==> src/rtl/operand_buffer.sv <==
// operand_buffer: LIFO/FIFO operand store with registered pop data and sticky overflow/underflow flags
module operand_buffer #(
  parameter int IN_W   = 16,
  parameter int DATA_W = 32,
  parameter int DEPTH  = 16,
  parameter int CNT_W  = 5
) (
  input  logic              clk,
  input  logic              reset,
  input  logic              mode,
  input  logic              push,
  input  logic [IN_W-1:0]   push_data,
  input  logic              pop,
  input  logic              clear_err,
  output logic [DATA_W-1:0] pop_data,
  output logic              pop_valid,
  output logic [CNT_W-1:0]  count,
  output logic              empty,
  output logic              full,
  output logic              have_data,
  output logic              overflow,
  output logic              underflow,
  output logic              mode_q
);
  localparam int PW = $clog2(DEPTH);
  logic [DATA_W-1:0] mem [DEPTH];
  logic [PW-1:0] wr_ptr, rd_ptr, wp, rp, top, waddr, raddr;
  logic eff, chg, do_pop, do_push;
  assign empty = count == '0;
  assign full = count == CNT_W'(DEPTH);
  assign have_data = !empty;
  // an empty buffer adopts the requested mode immediately, so a push in that cycle lands where the new mode will read it
  always_comb begin
    eff = empty ? mode : mode_q;
    chg = eff != mode_q;
    wp = chg ? '0 : wr_ptr;
    rp = chg ? '0 : rd_ptr;
    top = PW'(count - CNT_W'(1));
    do_pop = pop && !empty;
    do_push = push && (!full || do_pop);
    waddr = eff ? wp : (do_pop ? top : count[PW-1:0]);
    raddr = eff ? rp : top;
  end
  always_ff @(posedge clk)
    if (!reset && do_push) mem[waddr] <= DATA_W'(push_data);
  always_ff @(posedge clk) begin
    if (reset) begin
      count <= '0;
      wr_ptr <= '0;
      rd_ptr <= '0;
      pop_data <= '0;
      pop_valid <= 1'b0;
      overflow <= 1'b0;
      underflow <= 1'b0;
      mode_q <= mode;
    end else begin
      count <= count + CNT_W'(do_push) - CNT_W'(do_pop);
      wr_ptr <= wp + PW'(do_push && eff);
      rd_ptr <= rp + PW'(do_pop && eff);
      pop_valid <= do_pop;
      if (do_pop) pop_data <= mem[raddr];
      overflow <= (overflow && !clear_err) || (push && full && !do_pop);
      underflow <= (underflow && !clear_err) || (pop && empty);
      mode_q <= eff;
    end
  end
endmodule

==> config.mk <==
export PLATFORM = asap7
export DESIGN_NAME = operand_buffer
export DESIGN_NICKNAME = d
export VERILOG_FILES = /design/src/rtl/operand_buffer.sv
export SDC_FILE = /design/constraint.sdc
export NUM_CORES = 1
export LEC_CHECK = 0
export ABC_CLOCK_PERIOD_IN_PS = 610
export BUFFER_PORTS_ARGS = -buffer_cell BUFx4_ASAP7_75t_R
export CORE_MARGIN = 1
export CORE_UTILIZATION = 28
export CORNER = WC
export DETAILED_ROUTE_END_ITERATION = 10
export GPL_TIMING_DRIVEN = 0
export PLACE_DENSITY_LB_ADDON = 0.3
export SKIP_CTS_REPAIR_TIMING = 1
export SYNTH_ARGS = -nofsm -noshare
export SYNTH_HDL_FRONTEND = slang
export SYNTH_SLANG_ARGS = --single-unit
export TNS_END_PERCENT = 50
==> constraint.sdc <==
# times in ps, capacitances in fF
create_clock -name clk -period 610 [get_ports clk]
set_input_delay 30.5 -clock clk [delete_from_list [all_inputs] [get_ports clk]]
set_output_delay 30.5 -clock clk [all_outputs]
set_load 10 [all_outputs]
==> summary.md, run 1 <==
| Metric | Value |
|---|---|
| Worst-path fanout max | `7` |
| Combinational power share | `a little under three fifths` |
| Antenna-violating nets left | `0` |
| DRT M2 WL | `about 2500 um` |
| Final setup vio count | `5` |
| Final period util | `101%` |
| Fraction of registers with async set/reset | `0%` |
| Flop pwr share | `a little under a third` |
| Detail Placement HPWL | `around 4200 um` |
| Die height | `about 29 um` |
| IO buf count | `47` |
| Post-Place Cells | `about 1,800` |
| Final std cells w/o fill | `~1,900` |
| Final hold vios | `0` |
| Post-Syn Area per Cell | `0.131 um2` |
| Num rows | `between 90 and 100` |
| Total GRT Usage | `under 10%` |
| Chip width | `roughly 29 um` |
| Synth warn | `1` |
| Vias in the first global route | `~12,000` |
| Pwr dens | `between 10,000 and 15,000 mW/mm2` |
| Drt drc | `0` |
| Setup Skew | `~11 ps` |
| #FFs+latches synth | `between 200 and 300` |
| FMAX | `1630 MHz` |
| Drt via density | `7.70` |
| Core area | `about 700 um2` |
| Post-Syn Area | `approximately 200 um2` |
| DR pass1 iterations | `6` |
| Drt total wl | `approximately 6200 um` |
| Worst VDD drop | `between 4000 and 5000 uV` |
| M3 wire length | `between 2000 and 3000 um` |
| DR WL M4 | `581 um` |
| Maxcap violations | `0` |
| Clk root buf | `BUFx8` |
| Vias | `around 15,000` |
| Failing checks | `negative setup slack` |
| Sw Pwr | `about 0.0011 W` |
| P_int | `between 0.0015 and 0.002 W` |
| Fillers | `roughly 3,300` |
| Worst-Skew Late Latency | `roughly 130 ps` |
| CTS sink count | `roughly 290` |
| Unrepaired setup endpoints after global routing | `yes` |
| Outcome | `complete, but fails checks` |
| Seq/Total Area, Yosys | `a little over two fifths` |
| CP Class | `register to register` |
| Pin count of the biggest net entering global routing | `23` |
| P_leak | `approximately 2900 nW` |
| Switching Share | `around 40%` |
| GP Congestion | `roughly 0.60` |
| H-tree depth | `1` |
| WP data arrival | `roughly 720 ps` |
| Nets | `between 1,500 and 2,000` |
| Ys flop type | `DFFHQNx1` |
| Slew headroom | `roughly 64%` |
| CTS tree | `done` |
| Worst Setup Slack post-DPL | `-111 ps` |
| Clock buffer depth | `3` |
| Worst Setup End Kind | `register` |
| Cell variety after synth | `40` |
| Slew Limit Fails | `0` |
| Period minus WS final | `615 ps` |
| Slew @ Worst Pin | `115 ps` |
| Fraction of layout cells with a size suffix above 1 | `about 38%` |
| Initial Utilization | `28.3%` |
| Synth Instances | `approximately 1,500` |
| Post-DR wirelength/cell | `approximately 3.2 um` |
| GRT overflow | `0` |
| Clock share of power | `roughly 13%` |
| Worst setup margin | `-5.29 ps` |
| CTS buffer count | `18` |
| Diode count | `0` |
| Crit start category | `register` |
| Initial DRC count | `a little over 300` |
| Clock-pin slew on the worst setup and hold paths | `24 ps` |
| Layout Utilization | `between 30% and 40%` |
| Die area | `a little over 800 um2` |
| Worst path required time | `710 ps` |
| P&R area growth vs syn | `14.9%` |
| Hold Path Class | `input port to register` |
| First-pass GRT wire length | `approximately 8300 um` |
| # IOs | `between 60 and 70` |
[critical path: stages, from the launching register on]
cell and delay, ps:
DFFHQNx1 80, BUFx6f 31, AND5x2 64, BUFx6f 35, BUFx12f 28, OR4x1 32
AOI211x1 34, OR4x1 76, OR4x2 99, BUFx6f 49, NAND2x2 18, OA21x2 33
[cell usage in the layout, fill, tap and decap left out, types with 3 or more instances in the layout]
cell type,n
DFFHQNx1,289
NAND2x1,259
OA21x2,200
AO21x1,169
BUFx2,153
NOR2x1,105
AND2x2,53
AOI21x1,51
BUFx4,48
OR3x1,45
INVx1,38
BUFx3,34
BUFx6f,23
OR2x2,20
AND4x1,18
AO32x1,18
BUFx4f,16
AO33x2,16
OAI22x1,16
TIELOx1,16
BUFx16f,16
XNOR2x2,11
NAND2x2,9
OA211x2,9
AND3x1,7
OR4x1,7
BUFx12f,4
AND2x4,4
NOR2x2,4
AOI211x1,4
BUFx10,4
NAND3x1,3
BUFx8,3
[area by class of cell]
class / count / area [um2] / share of cell area (%)
Tie cell: 16 / 0.700 / 0.306
Timing Repair Buffer: 134 / 11.8 / 5.13
Multi-Input combinational cell: 1049 / 103 / 45.1
Clock buffer: 30 / 7.16 / 3.13
Clock inverter: 1 / 0.0729 / 0.0318
Sequential cell: 289 / 84.3 / 36.8
Inverter: 40 / 1.79 / 0.783
Buffer: 137 / 12.9 / 5.62
Tap cell: 246 / 7.17 / 3.13
[logic make-up (layout without fill, tap and decap cells)]
kind of cell,count (synthesis),count (layout),synth area share (%)
AO/OA/AOI/OAI,492,492,25.7
XOR/XNOR,13,13,1.05
adder cells (fa/ha/maj),1,1,0.102
buffers and inverters,178,342,6.44
flip-flops,289,289,42.3
other,1,16,0.0219
AND/OR/NAND/NOR,543,543,24.4
[sequential cells by signal, indices dropped and copies added (netlist names)]
register	flops
count	5
mem	256
mode_q	1
overflow	1
pop_data	16
pop_valid	1
rd_ptr	4
underflow	1
wr_ptr	4
[power groups by stage]
stage / registers [W] / logic [W] / clock network, W
CTS: 0.000869 / 0.00139 / 0.000348
global route: 0.000880 / 0.00157 / 0.000361
finish: 0.000870 / 0.00152 / 0.000347
global placement: 0.000884 / 0.00138 / 0
detailed placement: 0.000883 / 0.00138 / 0
floorplan: 0.000870 / 0.00113 / 0
[routing by layer]
metal,global-route usage [%],vias up,share of wire [%]
M7,0,-,0
M6,0,0,0
M5,1.45,0,2.4
M4,2.01,118,9.4
M3,16.6,956,47
M2,20.9,8441,41
M1,-,5433,-
[stage by stage]
stage | TNS [ps] | hold WS [ps] | cell area (um2) | total power [W]
final | -23.2 | 1.18 | 229 | 0.00274
after detailed placement | -4651 | 69.2 | 212 | 0.00227
after floorplan | 0 | 25.4 | 200 | 0.00200
after global routing | -231 | 0.229 | 229 | 0.00281
after CTS | -5175 | -66.5 | 219 | 0.00260
after global placement | -4223 | 68.7 | 212 | 0.00226
[worst paths after layout]
kind | startpoint | endpoint | slack, ps | cells after the start
worst max-delay path | count[3]$_SDFF_PP0_ | mem[3][9]$_DFFE_PP_ | -5 | 11
worst min-delay path | clear_err | underflow$_SDFF_PP0_ | 1 | 5
worst max register to register | count[3]$_SDFF_PP0_ | mem[3][9]$_DFFE_PP_ | -5 | 11
worst min register to register | mem[6][0]$_DFFE_PP_ | mem[6][0]$_DFFE_PP_ | 97 | 2
[synth_stat cells, types with 9 or more instances]
| cell | count | share of area (%) |
|---|---|---|
| AND2x2 | 57 | 2.5 |
| XNOR2x2 | 11 | 0.89 |
| AO21x1 | 169 | 7.4 |
| NOR2x1 | 108 | 4.7 |
| AND4x1 | 18 | 0.92 |
| NAND2x1 | 267 | 12 |
| DFFHQNx1 | 289 | 42 |
| BUFx3 | 13 | 0.57 |
| OA211x2 | 9 | 0.53 |
| OAI22x1 | 16 | 1.2 |
| OA21x2 | 200 | 10 |
| OR3x1 | 47 | 2.1 |
| BUFx2 | 116 | 4.2 |
| AOI21x1 | 51 | 3.0 |
| AO33x2 | 16 | 1.2 |
| OR4x1 | 9 | 0.46 |
| INVx1 | 39 | 0.86 |
| AO32x1 | 18 | 1.1 |
| OR2x2 | 21 | 0.92 |
No activity file was read; power rests on OpenSTA's default activity.
==> inputs of run 2 (changes only) <==
CORE_MARGIN = 0.5   (was 1)
CTS_CLUSTER_SIZE = 8   (was default)
==> summary.md, run 2 (same netlist as run 1, synthesis figures left out) <==
| Metric | Value |
|---|---|
| Outcome | `complete, but fails checks` |
| Failing checks | `negative setup slack` |
| Final period util | `100%` |
| Worst VDD drop | `5340 uV` |
| Num rows | `between 90 and 100` |
| Die height | `27.7 um` |
| Fraction of layout cells with a size suffix above 1 | `about two fifths` |
| Setup Skew | `13.7 ps` |
| Chip width | `about 28 um` |
| CTS tree | `done` |
| Min-delay src | `reset` |
| FMAX | `about 1600 MHz` |
| DR WL M4 | `around 560 um` |
| Initial DRC count | `200` |
| Final hold slack | `7.39 ps` |
| DRT M2 WL | `2540 um` |
| Reg2reg start | `count[3]$_SDFF_PP0_` |
| RR Endpoint | `mem[3][8]$_DFFE_PP_` |
| Total power | `between 0.002 and 0.003 W` |
| Max reg flops | `256` |
| Clock buffer depth | `3` |
| Antenna-violating nets left | `0` |
| R2R setup slack | `-0.5 ps` |
| M3 wire length | `approximately 2900 um` |
| CTS buffer count | `42` |
| Vias in the first global route | `roughly 13,000` |
| Reg2Reg Depth | `10` |
| Drt total wl | `between 6000 and 7000 um` |
| Diode count | `0` |
| Clock-pin slew on the worst setup and hold paths | `15 ps` |
| Total negative setup slack | `-0.878 ps` |
| Slew @ Worst Pin | `between 100 and 150 ps` |
| Max incr delay on CP | `100 ps` |
| Worst setup margin | `-0.496 ps` |
| Crit start category | `register` |
| WP data arrival | `between 700 and 800 ps` |
| Post-DR wirelength/cell | `around 3.2 um` |
| GRT overflow | `0` |
| CP Class | `register to register` |
| # IOs | `66` |
| Final hold vios | `0` |
| Bufs and invs on worst path | `3` |
| Detail Placement HPWL | `between 4000 and 5000 um` |
| Drt via density | `between 7 and 8` |
| Worst path top cell family by delay | `simple AND/OR/NAND/NOR gates` |
| CP dominant cell by count | `BUFx6f` |
| Crit-path cells | `BUFx6f -> AND5x2 -> BUFx6f -> OR2x2 -> OA211x2 -> OR4x1 -> OR4x2 -> BUFx6f -> NAND2x1 -> OA21x2` |
| Worst-Skew Late Latency | `about 130 ps` |
| H-tree depth | `2` |
| Unrepaired setup endpoints after global routing | `yes` |
| Worst Setup End Kind | `register` |
| Vias | `15,100` |
| Most common cell after layout, fill and taps aside | `DFFHQNx1` |
| Nets | `between 1,500 and 2,000` |
| Worst Hold Depth | `5` |
| CP max stage cell | `OR4x2` |
| Worst path required time | `713 ps` |
| GP Congestion | `about 0.59` |
| Total GRT Usage | `9.23%` |
| Clk root buf | `BUFx8` |
| Slew headroom | `63.1%` |
| P&R area growth vs syn | `17.4%` |
| DR pass1 iterations | `4` |
| Core area | `slightly above 700 um2` |
| Initial Utilization | `roughly 28%` |
| Slew Limit Fails | `0` |
| Final setup vio count | `4` |
| Worst-path fanout max | `7` |
| Hold Path Sink | `rd_ptr[0]$_SDFF_PP0_` |
| IO buf count | `between 40 and 50` |
| CTS sink count | `289` |
| Pwr dens | `12,500 mW/mm2` |
| Commonest cells after routing, fill and taps aside | `DFFHQNx1 (289), NAND2x1 (262), OA21x2 (200)` |
| First-pass GRT wire length | `between 8000 and 9000 um` |
| Maxcap violations | `0` |
| Drt drc | `0` |
| Hold Path Class | `input port to register` |
| Period minus WS final | `610 ps` |
| Largest Register | `mem` |
| Biggest regs | `mem x256, pop_data x16, count x5` |
| Die area | `766 um2` |
| P_leak | `around 3000 nW` |
| Pin count of the biggest net entering global routing | `11` |
==> run 2: worst max-delay path by stage <==
stage,startpoint,endpoint,slack [ps],cells after the start
2_1_floorplan,count[3]$_SDFF_PP0_,mem[3][15]$_DFFE_PP_,4,11
3_3_place_gp,count[3]$_SDFF_PP0_,pop_data[7]$_SDFFE_PP0P_,-112,11
3_5_place_dp,count[3]$_SDFF_PP0_,pop_data[7]$_SDFFE_PP0P_,-108,11
4_1_cts,count[3]$_SDFF_PP0_,pop_data[7]$_SDFFE_PP0P_,-116,11
5_1_grt,count[3]$_SDFF_PP0_,mem[3][11]$_DFFE_PP_,-15,11
6_report,count[3]$_SDFF_PP0_,mem[3][8]$_DFFE_PP_,-0.5,10
==> run 2: layout make-up <==
class,instances,area [um2]
fillers,3265,470
multi-input cells,1049,103
flip-flops and latches,289,84.3
clock buffers,44,13.1
plain buffers,136,12.4
repair buffers,128,11.3
well taps,246,7.17
inverters,40,1.78
tie cells,16,0.700
clock inverters,2,0.248
==> run 2: metrics by stage <==
stage | area [um2] | util, % | setup slack [ps] | instances
final | 234 | 33.2 | -0.496 | 1950
after global routing | 234 | 33.2 | -14.7 | 1950
after CTS | 225 | 32.0 | -116 | 1871
after detailed placement | 212 | 30.1 | -108 | 1825
after global placement | 212 | 30.1 | -112 | 1825
after floorplan | 200 | - | 4.09 | 1532
==> run 2: worst register-to-register path, stage by stage (launching register included) <==
cell and delay, ps:
DFFHQNx1 77, BUFx6f 34, AND5x2 48, BUFx6f 33
OR2x2 46, OA211x2 66, OR4x1 75, OR4x2 100
BUFx6f 50, NAND2x1 19, OA21x2 34
==> run 2: routing by layer <==
layer	GRT usage, %	share of wire [%]	vias up
M1	-	-	5458
M2	22.7	41	8561
M3	18.2	47	913
M4	2.56	9.1	122
M5	1.46	2.1	0
M6	0	0	0
M7	0	0	-
==> run 2: power by group <==
group | switching (W) | internal [W] | leakage (nW) | total, W
sequential | 0.000121 | 0.000753 | 941 | 0.000875
clock | 0.000193 | 0.000357 | 291 | 0.000550
combinational | 0.000790 | 0.000702 | 1750 | 0.00149
total | 0.00110 | 0.00181 | 2980 | 0.00292
==> inputs of run 3 (changes only) <==
RECOVER_POWER = 50   (was default)
==> summary.md, run 3 (same netlist as run 1, synthesis figures left out) <==
| Metric | Value |
|---|---|
| WP data arrival | `just over 700 ps` |
| Worst VDD drop | `approximately 5300 uV` |
| Worst path required time | `slightly above 700 ps` |
| Biggest regs | `mem x256, pop_data x16, count x5` |
| Max reg flops | `between 200 and 300` |
| Worst setup margin | `-0.496 ps` |
| Pin count of the biggest net entering global routing | `11` |
| P&R area growth vs syn | `17.1%` |
| Failing checks | `negative setup slack` |
| Vias | `15,100` |
| Clk root buf | `BUFx8` |
| CP Class | `register to register` |
| CTS sink count | `between 200 and 300` |
| Slew @ Worst Pin | `around 120 ps` |
| Total negative setup slack | `-0.878 ps` |
| Detail Placement HPWL | `4210 um` |
| Period minus WS final | `610 ps` |
| Clock buffer depth | `3` |
| Core area | `704 um2` |
| Diode count | `0` |
| DR pass1 iterations | `4` |
| GP Congestion | `between 0.5 and 0.6` |
| Post-DR wirelength/cell | `between 3 and 4 um` |
| Fraction of layout cells with a size suffix above 1 | `between 30% and 40%` |
| Reg2reg start | `count[3]$_SDFF_PP0_` |
| Pwr dens | `between 10,000 and 15,000 mW/mm2` |
| Worst Setup SP | `count[3]$_SDFF_PP0_` |
| Die height | `about 28 um` |
| Worst Setup Slack post-DPL | `-108 ps` |
| CTS tree | `done` |
| Total GRT Usage | `9.23%` |
| Drt total wl | `6160 um` |
| Initial Utilization | `roughly 28%` |
| FMAX | `~1600 MHz` |
| Antenna-violating nets left | `0` |
| Drt drc | `0` |
| Final hold vios | `0` |
| Maxcap violations | `0` |
| Drt via density | `7.72` |
| Commonest cells after routing, fill and taps aside | `DFFHQNx1 (289), NAND2x1 (262), OA21x2 (200)` |
| P_leak | `2950 nW` |
| Slew Limit Fails | `0` |
| First-pass GRT wire length | `about 8400 um` |
| Crit start category | `register` |
| Hold Path Class | `input port to register` |
| Nets | `between 1,500 and 2,000` |
| Min-delay src | `reset` |
| Final period util | `100%` |
| Setup Skew | `about 14 ps` |
| # IOs | `66` |
| Fillers | `between 3,000 and 4,000` |
| Worst Setup End Kind | `register` |
| FF+latch area | `84.3 um2` |
| Vias in the first global route | `between 10,000 and 15,000` |
| Total power | `between 0.002 and 0.003 W` |
| Chip width | `~28 um` |
| H-tree depth | `2` |
| Outcome | `complete, but fails checks` |
| Die area | `~770 um2` |
| Worst-path fanout max | `7` |
| CTS buffer count | `42` |
| Slew headroom | `approximately 63%` |
| GRT overflow | `0` |
| IO buf count | `between 40 and 50` |
| Unrepaired setup endpoints after global routing | `yes` |
| Worst-Skew Late Latency | `roughly 130 ps` |
| Num rows | `98` |
| Clock-pin slew on the worst setup and hold paths | `roughly 15 ps` |
| Largest Register | `mem` |
| Area of the multi-input gates | `around 100 um2` |
| Most common cell after layout, fill and taps aside | `DFFHQNx1` |
| Final setup vio count | `4` |
| Initial DRC count | `200` |
## run 3: cell type report
cell class | count | share of cell area, %
clock inverters | 2 | 0.106
inverters | 40 | 0.762
repair buffers | 128 | 4.60
clock buffers | 44 | 5.63
plain buffers | 136 | 5.30
multi-input cells | 1049 | 44.1
tie cells | 16 | 0.300
well taps | 246 | 3.07
flip-flops and latches | 289 | 36.1
## run 3: through the flow
| stage | utilization (%) | hold slack (ps) | area (um2) | instances |
|---|---|---|---|---|
| global route | 33.1 | 6.04 | 233 | 1950 |
| CTS | 32.0 | -68.1 | 225 | 1871 |
| detailed placement | 30.1 | 70.7 | 212 | 1825 |
| global placement | 30.1 | 69.7 | 212 | 1825 |
| floorplan | - | 25.4 | 200 | 1532 |
| finish | 33.1 | 7.38 | 233 | 1950 |
## run 3: final timing paths
check / end / slack [ps] / depth (start not counted)
max: mem[3][8]$_DFFE_PP_ / -0.5 / 10
max reg2reg: mem[3][8]$_DFFE_PP_ / -0.5 / 10
min reg2reg: mem[6][0]$_DFFE_PP_ / 96 / 2
min: rd_ptr[0]$_SDFF_PP0_ / 7 / 5
## run 3: layer usage
layer	vias to the layer above	track usage [%]	wire [um]
M1	5458	-	-
M2	8557	22.7	2540
M3	915	18.2	2930
M4	122	2.56	566
M5	0	1.46	128
M6	0	0	0
M7	-	0	0
## run 3: critical path, cell delays in order, from the launching register on
cell and delay (ps):
DFFHQNx1 77, BUFx6f 34, AND5x2 47, BUFx6f 33
OR2x2 44, OA211x2 65, OR4x1 75, OR4x2 100
BUFx6f 47, NAND2x1 18, OA21x2 34
## run 3: power by group
group / internal, W / switching, W
Clock: 0.000357 / 0.000193
Sequential: 0.000753 / 0.000121
Combinational: 0.000696 / 0.000790
